==> src/rtl/cleanup_pkg.sv <==
// Shared definitions for the pushbutton cleanup blocks: FSM state encoding,
// default 5 MHz timing constants and a small sizing helper.
package cleanup_pkg;

  typedef enum logic [2:0] {
    IDLE        = 3'd0,
    DEB_PRESS   = 3'd1,
    HELD        = 3'd2,
    REPEAT      = 3'd3,
    DEB_RELEASE = 3'd4
  } state_t;

  // 10 ms debounce, 0.5 s repeat delay, 0.1 s repeat period at 5 MHz
  localparam int DEF_DEBOUNCE_CYCLES = 50000;
  localparam int DEF_REPEAT_DELAY    = 2500000;
  localparam int DEF_REPEAT_PERIOD   = 500000;

  function automatic int max3(input int a, input int b, input int c);
    int m;
    m = (a > b) ? a : b;
    return (m > c) ? m : c;
  endfunction

endpackage

==> src/rtl/sync_2ff.sv <==
// Two-flop synchronizer for one asynchronous level input, async reset to 0.
module sync_2ff (
  input  logic clock,
  input  logic reset,
  input  logic d,
  output logic q
);

  logic s1_q, s1_d;
  logic s2_q, s2_d;

  always_comb begin
    s1_d = d;
    s2_d = s1_q;
  end

  always_ff @(posedge clock or posedge reset) begin
    if (reset) begin
      s1_q <= 1'b0;
      s2_q <= 1'b0;
    end else begin
      s1_q <= s1_d;
      s2_q <= s2_d;
    end
  end

  assign q = s2_q;

endmodule

==> src/rtl/button_repeat_cleanup.sv <==
// Pushbutton cleanup: synchronizer, stable-time debouncer and single-cycle press pulses.
// Typematic auto-repeat while held is built only when CLEANUP_AUTOREPEAT_EN is defined.
module button_repeat_cleanup
  import cleanup_pkg::*;
#(
  parameter int DEBOUNCE_CYCLES = DEF_DEBOUNCE_CYCLES,
  parameter int REPEAT_DELAY    = DEF_REPEAT_DELAY,
  parameter int REPEAT_PERIOD   = DEF_REPEAT_PERIOD
) (
  input  logic clock,
  input  logic reset,
  input  logic raw,
  output logic clean,
  output logic level
);

`ifdef CLEANUP_AUTOREPEAT_EN
  localparam int TIMER_MAX = max3(DEBOUNCE_CYCLES, REPEAT_DELAY, REPEAT_PERIOD);
`else
  localparam int TIMER_MAX = DEBOUNCE_CYCLES;
`endif
  localparam int TW = $clog2(TIMER_MAX + 1);
  localparam logic [TW-1:0] DEB_LIM = TW'(DEBOUNCE_CYCLES - 1);
`ifdef CLEANUP_AUTOREPEAT_EN
  localparam logic [TW-1:0] DELAY_LIM  = TW'(REPEAT_DELAY - 1);
  localparam logic [TW-1:0] PERIOD_LIM = TW'(REPEAT_PERIOD - 1);
`endif

  if (DEBOUNCE_CYCLES < 2 || REPEAT_DELAY < 2 || REPEAT_PERIOD < 2) begin : g_bad_params
    $error("button_repeat_cleanup: all cycle parameters must be at least 2");
  end

  logic          s2;
  state_t        state_q, state_d;
  logic [TW-1:0] timer_q, timer_d;
  logic          fire_q, fire_d;
  logic          clean_q, clean_d;
  logic          level_q, level_d;

  sync_2ff u_sync (
    .clock (clock),
    .reset (reset),
    .d     (raw),
    .q     (s2)
  );

  // Exits on a changed s2 are tested before any timer limit, so they win ties.
  always_comb begin
    state_d = state_q;
    timer_d = timer_q + 1'b1;
    fire_d  = 1'b0;
    case (state_q)
      IDLE: begin
        timer_d = '0;
        if (s2) state_d = DEB_PRESS;
      end
      DEB_PRESS: begin
        if (!s2) begin
          state_d = IDLE;
        end else if (timer_q == DEB_LIM) begin
          state_d = HELD;
          fire_d  = 1'b1;
        end
      end
`ifdef CLEANUP_AUTOREPEAT_EN
      HELD: begin
        if (!s2) begin
          state_d = DEB_RELEASE;
        end else if (timer_q == DELAY_LIM) begin
          state_d = REPEAT;
          fire_d  = 1'b1;
        end
      end
      REPEAT: begin
        if (!s2) begin
          state_d = DEB_RELEASE;
        end else if (timer_q == PERIOD_LIM) begin
          timer_d = '0;
          fire_d  = 1'b1;
        end
      end
`else
      HELD: begin
        timer_d = '0;
        if (!s2) state_d = DEB_RELEASE;
      end
`endif
      DEB_RELEASE: begin
        if (s2) begin
          state_d = HELD;
        end else if (timer_q == DEB_LIM) begin
          state_d = IDLE;
        end
      end
      default: begin
        state_d = IDLE;
        timer_d = '0;
      end
    endcase
    if (state_d != state_q) timer_d = '0;
  end

  // Outputs are registered off the FSM so clean and level rise together.
  always_comb begin
    clean_d = fire_q;
    level_d = (state_q == HELD) || (state_q == REPEAT) || (state_q == DEB_RELEASE);
  end

  always_ff @(posedge clock or posedge reset) begin
    if (reset) begin
      state_q <= IDLE;
      timer_q <= '0;
      fire_q  <= 1'b0;
      clean_q <= 1'b0;
      level_q <= 1'b0;
    end else begin
      state_q <= state_d;
      timer_q <= timer_d;
      fire_q  <= fire_d;
      clean_q <= clean_d;
      level_q <= level_d;
    end
  end

  assign clean = clean_q;
  assign level = level_q;

endmodule

==> config.mk <==
export PLATFORM = asap7
export DESIGN_NAME = button_repeat_cleanup
export DESIGN_NICKNAME = d
export VERILOG_FILES = /design/src/rtl/cleanup_pkg.sv /design/src/rtl/sync_2ff.sv /design/src/rtl/button_repeat_cleanup.sv
export SDC_FILE = /design/constraint.sdc
export NUM_CORES = 1
export LEC_CHECK = 0
export ABC_AREA = 1
export BUFFER_PORTS_ARGS = -buffer_cell BUFx2_ASAP7_75t_R
export CAP_MARGIN = 25
export CORE_MARGIN = 1
export CORE_UTILIZATION = 60
export CORNER = WC
export CTS_CLUSTER_SIZE = 20
export DETAILED_ROUTE_END_ITERATION = 8
export PLACE_DENSITY = 0.79
export SLEW_MARGIN = 20
export SYNTH_ARGS = -nofsm -noshare
export SYNTH_HDL_FRONTEND = slang
export SYNTH_SLANG_ARGS = --single-unit
==> constraint.sdc <==
# times in ps, capacitances in fF
create_clock -name clock -period 714 [get_ports clock]
set_input_delay 142.8 -clock clock [delete_from_list [all_inputs] [get_ports clock]]
set_output_delay 142.8 -clock clock [all_outputs]
set_load 3 [all_outputs]
==> asap7_excerpts/config.mk <==
# Excerpt of asap7/config.mk
# A value set with ?= is a default, which the design's own settings replace.
export DONT_USE_CELLS          = *x1p*_ASAP7* *xp*_ASAP7*
export DONT_USE_CELLS          += SDF* ICG*
export IO_PLACER_H             ?= M4
export IO_PLACER_V             ?= M5
export PLACE_DENSITY ?= 0.60
export MIN_ROUTING_LAYER       ?= M2
export MIN_CLK_ROUTING_LAYER   ?= M4
export MAX_ROUTING_LAYER       ?= M7
==> asap7_excerpts/tech.lef <==
# Excerpt of asap7/lef/asap7_tech_1x_201209.lef
LAYER M2
  TYPE ROUTING ;
  DIRECTION HORIZONTAL ;
  WIDTH 0.018 ;
  PITCH 0.045 0.036 ;
END M2
LAYER M3
  TYPE ROUTING ;
  DIRECTION VERTICAL ;
  PITCH 0.036 ;
  WIDTH 0.018 ;
END M3
LAYER M4
  TYPE ROUTING ;
  DIRECTION HORIZONTAL ;
  PITCH 0.048 ;
  WIDTH 0.024 ;
END M4
LAYER M5
  TYPE ROUTING ;
  DIRECTION VERTICAL ;
  PITCH 0.048 ;
  WIDTH 0.024 ;
END M5
LAYER M6
  TYPE ROUTING ;
  DIRECTION HORIZONTAL ;
  PITCH 0.064 ;
  WIDTH 0.032 ;
END M6
LAYER M7
  TYPE ROUTING ;
  DIRECTION VERTICAL ;
  PITCH 0.064 ;
  WIDTH 0.032 ;
  TYPE ROUTING ;
  DIRECTION VERTICAL ;
END M7
# Excerpt of asap7/lef/asap7sc7p5t_28_R_1x_220121a.lef
SITE asap7sc7p5t
  CLASS CORE ;
  SIZE 0.054 BY 0.270 ;
END asap7sc7p5t
==> asap7_excerpts/setRC.tcl <==
# Excerpt of asap7/setRC.tcl
# kohm/um and fF/um, for estimates until the routed wires are extracted.
set_layer_rc -layer M2 -resistance 4.62311E-02 -capacitance 1.84542E-01
set_layer_rc -layer M3 -resistance 3.63251E-02 -capacitance 1.53955E-01
set_layer_rc -layer M4 -resistance 2.03083E-02 -capacitance 1.89434E-01
set_layer_rc -layer M5 -resistance 1.93005E-02 -capacitance 1.71593E-01
set_layer_rc -layer M6 -resistance 1.18619E-02 -capacitance 1.76146E-01
set_layer_rc -layer M7 -resistance 1.25311E-02 -capacitance 1.47030E-01
set_wire_rc -signal -resistance 3.23151E-02 -capacitance 1.73323E-01
set_wire_rc -clock -resistance 5.13971E-02 -capacitance 1.44549E-01
==> asap7_excerpts/cells.lib <==
/* Parts of the Liberty data used for synthesis and timing (excerpt, values as in the source).
   Cells: for some kinds of gate, the type with the most instances after synthesis of the first run.
   Some cells of the worst setup path after synthesis of the first run are included. Delay tables
   are given for some arcs of that path, cut to the rows and columns near its slews and loads. Where
   several tables fit an arc's edges, the slowest sets its delay; tables that set no delay on this
   path are left out. Further tables are examples, with their first few index points only. All files
   have the units and conditions of the first. Everything else is left out. */
/* asap7/lib/NLDM/asap7sc7p5t_AO_RVT_SS_nldm_211120.lib.gz */
library (asap7sc7p5t_AO_RVT_SS_nldm_211120) {
  delay_model : table_lookup;
  capacitive_load_unit (1,ff);
  leakage_power_unit : "1pW";
  time_unit : "1ps";
  voltage_unit : "1V";
  input_threshold_pct_fall : 50;
  input_threshold_pct_rise : 50;
  nom_temperature : 100;
  nom_voltage : 0.63;
  output_threshold_pct_fall : 50;
  output_threshold_pct_rise : 50;
  slew_lower_threshold_pct_fall : 10;
  slew_lower_threshold_pct_rise : 10;
  slew_upper_threshold_pct_fall : 90;
  slew_upper_threshold_pct_rise : 90;
  operating_conditions (PVT_0P63V_100C) {
    process : 1;
    temperature : 100;
    voltage : 0.63;
  }
  lu_table_template (delay_template_7x7_x1) {
    variable_1 : input_net_transition;
    variable_2 : total_output_net_capacitance;
  }
  cell (AOI21x1_ASAP7_75t_R) {
    area : 0.11664;
    pin (Y) {
      direction : output;
      function : "(!A1 * !B) + (!A2 * !B)";
      timing () {
        related_pin : "B";
        timing_sense : negative_unate;
        timing_type : combinational;
        when : "(A1 * !A2)";
        cell_rise (delay_template_7x7_x1) {
          index_1 ("20, 40");
          index_2 ("0.36, 0.72");
          values ( \
            "17.0664, 19.4792", \
            "21.4104, 24.5949" \
          );
        }
      }
    }
    pin (A1) {
      direction : input;
      capacitance : 1.02945;
    }
    pin (A2) {
      direction : input;
      capacitance : 0.885352;
    }
    pin (B) {
      direction : input;
      capacitance : 1.06635;
    }
  }
}
/* asap7/lib/NLDM/asap7sc7p5t_INVBUF_RVT_SS_nldm_220122.lib.gz */
library (asap7sc7p5t_INVBUF_RVT_SS_nldm_211120) {
  lu_table_template (delay_template_7x7_x1) {
    variable_1 : input_net_transition;
    variable_2 : total_output_net_capacitance;
  }
  cell (BUFx12f_ASAP7_75t_R) {
    area : 0.26244;
    pin (Y) {
      direction : output;
      function : "A";
      timing () {
        related_pin : "A";
        timing_sense : positive_unate;
        timing_type : combinational;
        cell_fall (delay_template_7x7_x1) {
          index_1 ("40, 80, 160, 320");
          index_2 ("5.76, 11.52");
          values ( \
            "35.9052, 39.4659", \
            "45.8674, 49.6192", \
            "59.0847, 63.2252", \
            "76.0352, 80.6907" \
          );
        }
      }
    }
    pin (A) {
      direction : input;
      capacitance : 2.17579;
    }
  }
  cell (INVx1_ASAP7_75t_R) {
    area : 0.04374;
    leakage_power () {
      value : 707.158;
    }
    pin (Y) {
      direction : output;
      function : "!A";
    }
    pin (A) {
      direction : input;
      capacitance : 0.578766;
    }
  }
  cell (INVx3_ASAP7_75t_R) {
    area : 0.0729;
    pin (Y) {
      direction : output;
      function : "!A";
      timing () {
        related_pin : "A";
        timing_sense : negative_unate;
        timing_type : combinational;
        cell_fall (delay_template_7x7_x1) {
          index_1 ("20, 40, 80");
          index_2 ("1.44, 2.88, 5.76");
          values ( \
            "11.2209, 14.3869, 19.3142", \
            "14.9617, 19.5175, 26.2252", \
            "19.9924, 26.2912, 36.0137" \
          );
        }
      }
    }
    pin (A) {
      direction : input;
      capacitance : 1.64217;
    }
  }
}
/* asap7/lib/NLDM/asap7sc7p5t_OA_RVT_SS_nldm_211120.lib.gz */
library (asap7sc7p5t_OA_RVT_SS_nldm_211120) {
  lu_table_template (delay_template_7x7_x1) {
    variable_1 : input_net_transition;
    variable_2 : total_output_net_capacitance;
  }
  cell (OAI21x1_ASAP7_75t_R) {
    area : 0.11664;
    pin (Y) {
      direction : output;
      function : "(!A1 * !A2) + (!B)";
      timing () {
        related_pin : "A2";
        timing_sense : negative_unate;
        timing_type : combinational;
        cell_fall (delay_template_7x7_x1) {
          index_1 ("20, 40");
          index_2 ("2.88, 5.76, 11.52, 23.04");
          values ( \
            "24.5321, 37.1609, 62.2959, 112.46", \
            "29.7873, 42.5537, 67.5374, 117.713" \
          );
        }
      }
    }
    pin (A1) {
      direction : input;
      capacitance : 1.02824;
    }
    pin (A2) {
      direction : input;
      capacitance : 0.874367;
    }
    pin (B) {
      direction : input;
      capacitance : 1.16756;
    }
  }
}
/* asap7/lib/NLDM/asap7sc7p5t_SEQ_RVT_SS_nldm_220123.lib */
library (asap7sc7p5t_SEQ_RVT_SS_nldm_220123) {
  lu_table_template (delay_template_7x7) {
    variable_1 : input_net_transition;
    variable_2 : total_output_net_capacitance;
  }
  power_lut_template (passive_power_template_7x1) {
    variable_1 : input_transition_time;
  }
  cell (DFFASRHQNx1_ASAP7_75t_R) {
    area : 0.37908;
    leakage_power () {
      value : 4004.39;
    }
    pin (QN) {
      direction : output;
      function : "IQN";
      timing () {
        related_pin : "CLK";
        timing_sense : non_unate;
        timing_type : rising_edge;
        cell_rise (delay_template_7x7) {
          index_1 ("5, 10");
          index_2 ("2.88, 5.76");
          values ( \
            "97.0244, 119.339", \
            "98.8772, 121.191" \
          );
        }
      }
    }
    pin (CLK) {
      direction : input;
      capacitance : 0.433982;
      internal_power () {
        when : "(!D * !RESETN * !SETN * !QN)";
        rise_power (passive_power_template_7x1) {
          index_1 ("5, 10");
          values ( \
            "0.212268, 0.210696" \
          );
        }
      }
    }
    pin (D) {
      direction : input;
      capacitance : 0.527811;
    }
    pin (RESETN) {
      direction : input;
      capacitance : 0.704025;
    }
    pin (SETN) {
      direction : input;
      capacitance : 1.02641;
    }
    ff (IQN,IQNN) {
      clear : "!SETN";
      clocked_on : "CLK";
      next_state : "!D";
      preset : "!RESETN";
    }
  }
}
/* asap7/lib/NLDM/asap7sc7p5t_SIMPLE_RVT_SS_nldm_211120.lib.gz */
library (asap7sc7p5t_SIMPLE_RVT_SS_nldm_211120) {
  lu_table_template (delay_template_7x7_x1) {
    variable_1 : input_net_transition;
    variable_2 : total_output_net_capacitance;
  }
  power_lut_template (power_template_7x7_x1) {
    variable_1 : input_transition_time;
    variable_2 : total_output_net_capacitance;
  }
  cell (NAND2x1_ASAP7_75t_R) {
    area : 0.08748;
    leakage_power () {
      value : 1019.9;
    }
    pin (Y) {
      direction : output;
      function : "(!A) + (!B)";
    }
    pin (A) {
      direction : input;
      capacitance : 0.924899;
    }
    pin (B) {
      direction : input;
      capacitance : 0.924444;
    }
  }
  cell (NAND2x2_ASAP7_75t_R) {
    area : 0.1458;
    pin (Y) {
      direction : output;
      function : "(!A) + (!B)";
      timing () {
        related_pin : "A";
        timing_sense : negative_unate;
        timing_type : combinational;
        cell_rise (delay_template_7x7_x1) {
          index_1 ("20, 40, 80");
          index_2 ("1.44, 2.88, 5.76, 11.52");
          values ( \
            "20.1572, 24.9434, 34.3372, 53.0471", \
            "26.9107, 32.4294, 42.0363, 60.6491", \
            "36.1558, 43.7543, 56.1302, 75.4847" \
          );
        }
      }
    }
    pin (A) {
      direction : input;
      capacitance : 1.79122;
    }
    pin (B) {
      direction : input;
      capacitance : 1.91095;
    }
  }
  cell (NOR2x1_ASAP7_75t_R) {
    area : 0.08748;
    leakage_power () {
      value : 1352.53;
    }
    pin (Y) {
      direction : output;
      function : "(!A * !B)";
      internal_power () {
        related_pin : "B";
        rise_power (power_template_7x7_x1) {
          index_1 ("5, 10, 20");
          index_2 ("0.72, 1.44");
          values ( \
            "0.179063, 0.181669", \
            "0.174262, 0.177388", \
            "0.170389, 0.172932" \
          );
        }
      }
    }
    pin (A) {
      direction : input;
      capacitance : 0.940205;
    }
    pin (B) {
      direction : input;
      capacitance : 0.955654;
    }
  }
  cell (NOR2x2_ASAP7_75t_R) {
    area : 0.1458;
    pin (Y) {
      direction : output;
      function : "(!A * !B)";
      timing () {
        related_pin : "A";
        timing_sense : negative_unate;
        timing_type : combinational;
        cell_fall (delay_template_7x7_x1) {
          index_1 ("40, 80, 160");
          index_2 ("2.88, 5.76, 11.52");
          values ( \
            "28.217, 35.8655, 49.7861", \
            "38.6908, 49.063, 65.4783", \
            "53.5705, 68.2918, 90.2638" \
          );
        }
      }
    }
    pin (A) {
      direction : input;
      capacitance : 1.81013;
    }
    pin (B) {
      direction : input;
      capacitance : 1.92722;
    }
  }
}
# Yosys cells after proc, flatten, opt, wreduce, memory -nomap -nowiden
# Index checks and enable logic that the tools add are counted.
# Widths: inputs -> output; s select.
[word_totals] output_inout_bits=2 wordCells=30 regBits=24
[classes] n_reduce_logical=4 eq_ne=6 n_mux=12 n_addsub=1
[ops] operator="$mux 16" count=2
[ops] operator="$mux 3" count=6
[ops] operator="$add 16x1->16 const B" count=1
[ops] operator="$eq 16x16->1 const B" count=1
[ops] operator="$pmux 3 s4" count=1
[ops] operator="$eq 3x2->1 const B" count=2
[ops] operator="$eq 3x1->1 const B" count=1
[ops] operator="$eq 3x3->1 const B" count=1
[ops] operator="$logic_not 3->1" count=1
[ops] operator="$mux 1" count=3
[ops] operator="$ne 3x3->1" count=1
[ops] operator="$logic_or 1x1->1" count=2
[ops] operator="$reduce_or 2->1" count=1

# Depth between registers and ports, before layout
# Gate-level depths: netlist of the first run.
[depth] ltp_word=6 ltp_mapped=7

# By module
# A second synthesis of the first run with hierarchy kept.
[hier_totals] hier_cells=159 hier_area_um2=22.089
[by_module_without_submodules] mod="button_repeat_cleanup" n_inst=1 cells_each=153 seq_area_each_um2=8.340 area_each_um2=21.068
[by_module_without_submodules] mod="sync_2ff" n_inst=1 cells_each=6 seq_area_each_um2=0.758 area_each_um2=1.021

# Worst setup path after synthesis of the first run
# Ideal clock, no wire load.
[synth_timing] path_type="reg2reg" startpoint="reg timer_q[0]" endpoint="reg timer_q[2]" path_stages_with_launch=8 path_slack_ps=320.8 setup_time_ps=36.4 arrival_ps=356.8 path_buffers=1 synth_period_minus_slack_ps=393.2 path_cell_list="DFFASRHQNx1 NOR2x2 NAND2x2 INVx3 NAND2x2 OAI21x1 BUFx12f AOI21x1"
[synth_between] elab_chain_len=6 elab_cells_between_ends=10
[synth_lines] element="from (decl)" line_no="button_repeat_cleanup.sv:35" text="logic [TW-1:0] timer_q, timer_d;"
[synth_lines] element="from (signal assigned)" line_no="button_repeat_cleanup.sv:118" text="timer_q <= timer_d;"
[synth_lines] element="$eq 16x16->1" line_no="button_repeat_cleanup.sv:60, button_repeat_cleanup.sv:91"
[synth_lines] element="$mux 3, on equally long branches" line_no="button_repeat_cleanup.sv:91, button_repeat_cleanup.sv:60"
[synth_lines] element="$mux 3, on equally long branches" line_no="button_repeat_cleanup.sv:89, button_repeat_cleanup.sv:58"
[synth_lines] element="$pmux 3 s4" line_no="button_repeat_cleanup.sv:52" text="case (state_q)"
[synth_lines] element="$ne 3x3->1" line_no="button_repeat_cleanup.sv:100" text="if (state_d != state_q) timer_d = '0;"
[synth_lines] element="$mux 16 *" line_no="button_repeat_cleanup.sv:100"
[synth_lines] element="via timer_d[2]" line_no="button_repeat_cleanup.sv:35"
# Mark *: on every way through the listed nets, which the timed path passes. The rest lies on a longest branch.

# Worst setup path in the final report of the first run
[layout_timing] startpoint="reg timer_q[0]" endpoint="reg timer_q[9]"
# Same word-level chain as after synthesis.

# The excerpt's cells in the synthesized netlist of the first run
[synth_cells_by_type] cell_type="NOR2x1" count=26 total_area_um2=2.274
[synth_cells_by_type] cell_type="DFFASRHQNx1" count=24 total_area_um2=9.098
[synth_cells_by_type] cell_type="INVx1" count=23 total_area_um2=1.006
[synth_cells_by_type] cell_type="NAND2x1" count=19 total_area_um2=1.662
[synth_cells_by_type] cell_type="AOI21x1" count=10 total_area_um2=1.166
[synth_cells_by_type] cell_type="OAI21x1" count=10 total_area_um2=1.166
[synth_cells_by_type] cell_type="NAND2x2" count=2 total_area_um2=0.292
[synth_cells_by_type] cell_type="BUFx12f" count=1 total_area_um2=0.262
[synth_cells_by_type] cell_type="NOR2x2" count=1 total_area_um2=0.146
[synth_cells_by_type] cell_type="INVx3" count=1 total_area_um2=0.073
[synth_cells_by_type] cell_type="other types (10)" count=39 total_area_um2=4.578
[synth_cells_by_type] cell_type="all cells" count=156 total_area_um2=21.724

# Slew, load and delay along the worst setup path after synthesis of the first run
# Ideal clock, no wire load.
[synth_launch] path_type="reg2reg" launch_clk_at_ps=0.0
[synth_arcs] cell_type="DFFASRHQNx1" pins="CLK to QN" edge_in_out="rise to rise" input_transition_ps=0.0 load_cap_fF=3.81 arc_delay_ps=102.4 out_arrival_ps=102.4
[synth_arcs] cell_type="NOR2x2" pins="A to Y" edge_in_out="rise to fall" input_transition_ps=74.7 load_cap_fF=5.33 arc_delay_ps=45.8 out_arrival_ps=148.2
[synth_arcs] cell_type="NAND2x2" pins="A to Y" edge_in_out="fall to rise" input_transition_ps=47.6 load_cap_fF=4.95 arc_delay_ps=41.8 out_arrival_ps=190.0
[synth_arcs] cell_type="INVx3" pins="A to Y" edge_in_out="rise to fall" input_transition_ps=51.7 load_cap_fF=2.65 arc_delay_ps=20.7 out_arrival_ps=210.7
[synth_arcs] cell_type="NAND2x2" pins="A to Y" edge_in_out="fall to rise" input_transition_ps=21.4 load_cap_fF=2.24 arc_delay_ps=23.3 out_arrival_ps=234.0
[synth_arcs] cell_type="OAI21x1" pins="A2 to Y" edge_in_out="rise to fall" input_transition_ps=29.1 load_cap_fF=9.00 arc_delay_ps=53.7 out_arrival_ps=287.7
[synth_arcs] cell_type="BUFx12f" pins="A to Y" edge_in_out="fall to fall" input_transition_ps=91.8 load_cap_fF=10.24 arc_delay_ps=50.8 out_arrival_ps=338.5
[synth_arcs] cell_type="AOI21x1" pins="B to Y" edge_in_out="fall to rise" input_transition_ps=20.3 load_cap_fF=0.53 arc_delay_ps=18.3 out_arrival_ps=356.8
[synth_capture] arrival_ps=356.8 required_time_ps=677.6 path_slack_ps=320.8

==> impl_metrics.env, run 1 <==
export IMPL_crit_fanout=11
export IMPL_criticalPathCategory="reg2reg"
export IMPL_preCtsSetupSlack_ps=260
export IMPL_insertion_delay_ps=74
export IMPL_netlist_area_sq_um=21.7
export IMPL_ctsHoldBuffers=0
export IMPL_hold_worst_slack_ps=56.7
export IMPL_synth_most_common_cell="NOR2x1"
export IMPL_rows=21
export IMPL_hp_class="in2reg"
export IMPL_cts_repair_resized=0
export IMPL_drt_initial_drc_count=10
export IMPL_cts_tree="built"
export IMPL_grt_pass1_wl_um=540
export IMPL_die_w_um=8.02
export IMPL_ios=5
export IMPL_fin_crit_sh=0.643
export IMPL_die_area_sq_um=64.3
export IMPL_via_count=1300
export IMPL_portBuffers=4
export IMPL_cts_made_buffers=3
export IMPL_p_per_area_nw_per_um2=1920
export IMPL_antenna_left=0
export IMPL_synth_commonest_cells="26 x NOR2x1, 24 x DFFASRHQNx1, 23 x INVx1, 19 x NAND2x1"
export IMPL_cts_max_path_buffers=2
export IMPL_crit_top_cell="NAND2x2"
export IMPL_clk_pin_slew_worst_paths_ps=64
export IMPL_crit_buf_inv=2
export IMPL_final_hold_viol_count=0
export IMPL_fmax_ghz=2.18
export IMPL_final_layout_size_suffix_gt1_frac=0.141
export IMPL_layout_setup_ws_ps=255
export IMPL_syn_avg_cell_area_sq_um=0.139
export IMPL_fin_setup_tns_ps=0
export IMPL_first_global_vias=1209
export IMPL_fin_skew_ps=7.21
export IMPL_critPathRequiredTime_ps=758
export IMPL_grt_max_degree=25
export IMPL_synth_cell_types=20
export IMPL_cp_arrival_ps=503
export IMPL_firstDrtPassIters=2
export IMPL_synthDominantCellAreaShare=0.419
export IMPL_peakVddDrop_uv=547
export IMPL_worst_pin_slew_ps=155
export IMPL_slew_headroom=0.515
export IMPL_nets=189
export IMPL_via_per_inst=5.73
export IMPL_synthCells=156
export IMPL_coreArea_sq_um=33.7
export IMPL_postCtsSetupBuffers=0
export IMPL_power_leakage_nw=207
export IMPL_synth_seq_area_share=0.419
export IMPL_final_cells=227
export IMPL_routed_wl_um=300
export IMPL_setup_viol=0
export IMPL_fin_crit_ps=459
export IMPL_p_switching_uw=19.1
export IMPL_maxSlewViolCount=0
export IMPL_synth_area_leaders="DFFASRHQNx1 42%, NOR2x1 10%, NAND2x1 7.7%, AOI21x1 5.4%, OAI21x1 5.4%"
export IMPL_stdcell_area_sq_um=24.2
export IMPL_gp_congestion=0.488
export IMPL_drc=0
export IMPL_p_int_uw=27.0
export IMPL_cts_max_level=1
export IMPL_place_area_sq_um=23.9
export IMPL_start_util=0.645
export IMPL_die_y_um=8.02
export IMPL_cts_root_buf="BUFx2"
export IMPL_dp_final_hpwl_um=234
export IMPL_clkPwrFrac=0.290
export IMPL_slowest_stage="DFFASRHQNx1"
export IMPL_p_comb_frac=0.221
export IMPL_clkSinkCount=24
export IMPL_diodes=0
export IMPL_ys_ff_latch=24
export IMPL_syn2layout_area_growth_pct=11.2
export IMPL_outcome="finished clean"
export IMPL_synth_top_area_cell="DFFASRHQNx1"
export IMPL_place_detailed_instances=223
export IMPL_grt_total_usage=0.0627
export IMPL_endpoint_kind="flip-flop"
export IMPL_switching_share=0.413
export IMPL_seq_power_share=0.489
export IMPL_grt_overflow_total=0
export IMPL_wl_per_cell_um=1.32
export IMPL_maxCapViolCount=0
export IMPL_ys_flop_type="DFFASRHQNx1"
export IMPL_ys_warn_count=1
export IMPL_synthArstFlopShare=1.00
export IMPL_path_cells="NOR2x2 -> NAND2x2 -> INVx3 -> NAND2x2 -> OAI21x1 -> BUFx2 -> AOI21x1"
export IMPL_critical_path_top_delay_family="flip-flops"
export IMPL_cpPeakStageDelay_ps=126
export IMPL_rsz0062_at_grt="false"
export IMPL_worst_setup_path_start_kind="flip-flop"
logic make-up after synthesis:
group	count (synthesis)	share of synthesized area
compound gates	24	0.123
flops	24	0.419
other cells	1	0.00201
xor+xnor	3	0.0221
simple gates	76	0.360
buf+inv	28	0.0738
state kept, by name (all words and copies together) (netlist names):
name         cells
timer_q         16
state_q          3
clean            1
clean_d          1
level            1
u_sync.q         1
u_sync.s1_q      1
layout make-up:
cell class,instances,area (sq um)
well taps,42,1.22
flip-flops and latches,24,9.10
multi-input cells,103,11.0
fillers,175,9.52
inverters,24,1.08
clock buffers,3,0.219
clock inverters,1,0.0729
repair buffers,6,0.437
tie cells,24,1.05
routing by layer:
metal  vias to the layer above  wire length [um]  global-route usage
M1                         516                 -                   -
M2                         716               118               0.147
M3                          59               157               0.131
M4                           7                19              0.0138
M5                           2                 3              0.0138
M6                           0                 0                   0
M7                           -                 0                   0
power by group through the flow:
stage | Clock, mW | Combinational [mW] | Sequential, mW
2_1_floorplan | 0 | 0.0107 | 0.0230
3_3_place_gp | 0 | 0.0101 | 0.0232
3_5_place_dp | 0 | 0.0103 | 0.0233
4_1_cts | 0.0139 | 0.0103 | 0.0226
5_1_grt | 0.0148 | 0.0108 | 0.0228
6_report | 0.0134 | 0.0102 | 0.0226
stage by stage:
| step | power, mW | util |
|---|---|---|
| final | 0.0463 | 0.717 |
| after global routing | 0.0484 | 0.717 |
| after CTS | 0.0468 | 0.717 |
| after detailed placement | 0.0335 | 0.709 |
| after global placement | 0.0332 | 0.709 |
| after floorplan | 0.0337 | - |
path summary, 6_finish.rpt:
path | depth (start not counted) | start | endpoint | slack [ps]
worst max-delay path | 7 | timer_q[0]$_DFF_PP0_ | timer_q[9]$_DFF_PP0_ | 255
worst max register to register | 7 | timer_q[0]$_DFF_PP0_ | timer_q[9]$_DFF_PP0_ | 255
max in group asynchronous | 3 | reset | timer_q[11]$_DFF_PP0_ | 553
worst min register to register | 1 | clean_d$_DFF_PP0_ | clean$_DFF_PP0_ | 66
worst min-delay path | 1 | raw | u_sync.s1_q$_DFF_PP0_ | 57
min in group asynchronous | 3 | reset | u_sync.s1_q$_DFF_PP0_ | 117
cell usage in the layout, fill, tap and decap left out:
master	synthesis	final
NOR2x1	26	26
AOI21x1	10	10
NOR2x2	1	1
AND4x1	1	1
NAND3x1	6	6
INVx1	23	23
AO21x1	4	4
NAND2x2	2	2
AND2x2	8	8
NOR3x1	7	7
DFFASRHQNx1	24	24
OR2x4	1	1
XOR2x2	3	3
AND3x1	5	5
BUFx2	0	9
TIEHIx1	1	24
OAI21x1	10	10
NAND2x1	19	19
INVx3	1	2
(Power assumes the default switching activity.)
==> run 2, diff against run 1 <==
clock period = 480 ps   (was 714 ps; I/O delays follow)
==> impl_metrics.env, run 2 (synthesized netlist as in run 1, its figures left out) <==
export IMPL_outcome="finished clean"
export IMPL_setup_viol=0
export IMPL_multi_input_area_sq_um=11.0
export IMPL_grt_total_usage=0.0652
export IMPL_largest_reg_flops=16
export IMPL_layout_setup_ws_ps=35.4
export IMPL_fin_skew_ps=7.05
export IMPL_first_global_vias=1309
export IMPL_rows=21
export IMPL_die_w_um=8.02
export IMPL_ios=5
export IMPL_nets=196
export IMPL_grt_max_degree=16
export IMPL_cts_made_buffers=3
export IMPL_start_util=0.645
export IMPL_ctsHoldBuffers=0
export IMPL_crit_buf_inv=2
export IMPL_p_per_area_nw_per_um2=2830
export IMPL_fin_setup_tns_ps=0
export IMPL_criticalPathCategory="reg2reg"
export IMPL_wl_m3_um=165
export IMPL_fin_crit_sh=0.926
export IMPL_cts_root_buf="BUFx2"
export IMPL_maxCapViolCount=0
export IMPL_die_area_sq_um=64.3
export IMPL_mostFrequentLayoutCell="NOR2x1"
export IMPL_portBuffers=4
export IMPL_wl_m2_um=120
export IMPL_cts_repair_resized=0
export IMPL_slowest_stage="DFFASRHQNx1"
export IMPL_via_per_inst=5.67
export IMPL_place_detailed_instances=230
export IMPL_power_leakage_nw=220
export IMPL_gp_congestion=0.486
export IMPL_coreArea_sq_um=33.7
export IMPL_cts_max_level=1
export IMPL_preCtsSetupSlack_ps=48.6
export IMPL_grt_pass1_wl_um=555
export IMPL_grt_overflow_total=0
export IMPL_insertion_delay_ps=74
export IMPL_endpoint_kind="flip-flop"
export IMPL_final_layout_size_suffix_gt1_frac=0.172
export IMPL_antenna_left=0
export IMPL_clk_pin_slew_worst_paths_ps=64
export IMPL_routed_wl_um=313
export IMPL_wl_per_cell_um=1.34
export IMPL_critPathRequiredTime_ps=527
export IMPL_slew_headroom=0.466
export IMPL_dp_final_hpwl_um=255
export IMPL_diodes=0
export IMPL_critical_path_top_delay_family="flip-flops"
export IMPL_worst_setup_path_start_kind="flip-flop"
export IMPL_rsz0062_at_grt="false"
export IMPL_crit_fanout=9
export IMPL_cts_tree="built"
export IMPL_worst_pin_slew_ps=171
export IMPL_path_cells="NOR2x2 -> NAND2x2 -> INVx3 -> NAND2x2 -> OAI21x1 -> BUFx6f -> AOI21x1"
export IMPL_m4_length_um=20
export IMPL_drc=0
export IMPL_peakVddDrop_uv=846
export IMPL_top_register="timer_q"
export IMPL_crit_top_cell="NAND2x2"
export IMPL_clkSinkCount=24
export IMPL_syn2layout_area_growth_pct=13.9
export IMPL_cp_arrival_ps=491
export IMPL_cts_max_path_buffers=2
export IMPL_cpPeakStageDelay_ps=128
export IMPL_postCtsSetupBuffers=0
export IMPL_layout_area_seq_sq_um=9.10
export IMPL_final_cell_mix="26 x NOR2x1, 24 x DFFASRHQNx1, 24 x TIEHIx1, 23 x INVx1, 19 x NAND2x1"
export IMPL_final_cells=234
export IMPL_drt_initial_drc_count=12
export IMPL_firstDrtPassIters=3
export IMPL_reg_largest_list="timer_q: 16 flops, state_q: 3 flops"
export IMPL_hp_class="in2reg"
export IMPL_maxSlewViolCount=0
export IMPL_via_count=1326
export IMPL_fin_crit_ps=445
export IMPL_final_hold_viol_count=0
export IMPL_fmax_ghz=2.25
export IMPL_die_y_um=8.02
export IMPL_fillers=179
## run 2: cell types whose count changed in the layout (fill, tap and decap cells not counted)
cell	before	now
BUFx2	9	15
BUFx6f	0	1
## run 2: worst reg2reg max path, stage delays in order (launching register included)
cell and delay, ps:
DFFASRHQNx1 128, NOR2x2 50, NAND2x2 45, INVx3 22, NAND2x2 25, OAI21x1 62
BUFx6f 61, AOI21x1 25
## run 2: worst paths after layout
| kind | start | endpoint | slack, ps | cells past startpoint |
|---|---|---|---|---|
| min in group asynchronous | reset | u_sync.s1_q$_DFF_PP0_ | 37 | 2 |
| setup / recovery | timer_q[0]$_DFF_PP0_ | timer_q[11]$_DFF_PP0_ | 35 | 7 |
| hold reg to reg | clean_d$_DFF_PP0_ | clean$_DFF_PP0_ | 62 | 1 |
| setup reg to reg | timer_q[0]$_DFF_PP0_ | timer_q[11]$_DFF_PP0_ | 35 | 7 |
| max in group asynchronous | reset | timer_q[10]$_DFF_PP0_ | 312 | 3 |
| hold / removal | raw | u_sync.s1_q$_DFF_PP0_ | 11 | 1 |
## run 2: metrics by stage
step / utilization / hold WS (ps) / area (sq um) / total power, mW
5_1_grt: 0.735 / 3.18 / 24.7 / 0.0726
4_1_cts: 0.735 / 9.49 / 24.7 / 0.0702
3_3_place_gp: 0.726 / 67.2 / 24.5 / 0.0504
3_5_place_dp: 0.726 / 70.9 / 24.5 / 0.0508
2_1_floorplan: - / 67.2 / 22.7 / 0.0500
6_report: 0.735 / 10.5 / 24.7 / 0.0699
## run 2: cell type report
type,count,area share
multi-input combinational,103,0.444
sequential,24,0.368
tap,42,0.0495
inverter,24,0.0436
tie,24,0.0424
timing repair buffer,13,0.0412
clock buffer,3,0.00884
clock inverter,1,0.00295
## run 2: metal layers
metal | global-route usage | part of all wire | up-vias
M7 | 0 | 0 | -
M6 | 0 | 0 | 0
M5 | 0.0204 | 0.019 | 0
M4 | 0.0126 | 0.064 | 7
M3 | 0.140 | 0.53 | 66
M2 | 0.144 | 0.38 | 723
M1 | - | - | 530
## run 2: report_power, final
| group | leakage (nW) | switching (mW) | internal, mW |
|---|---|---|---|
| Combinational | 171 | 0.0112 | 0.00472 |
| Sequential | 45.4 | 0.00326 | 0.0304 |
| Clock | 3.89 | 0.0143 | 0.00583 |
| Total | 220 | 0.0288 | 0.0409 |
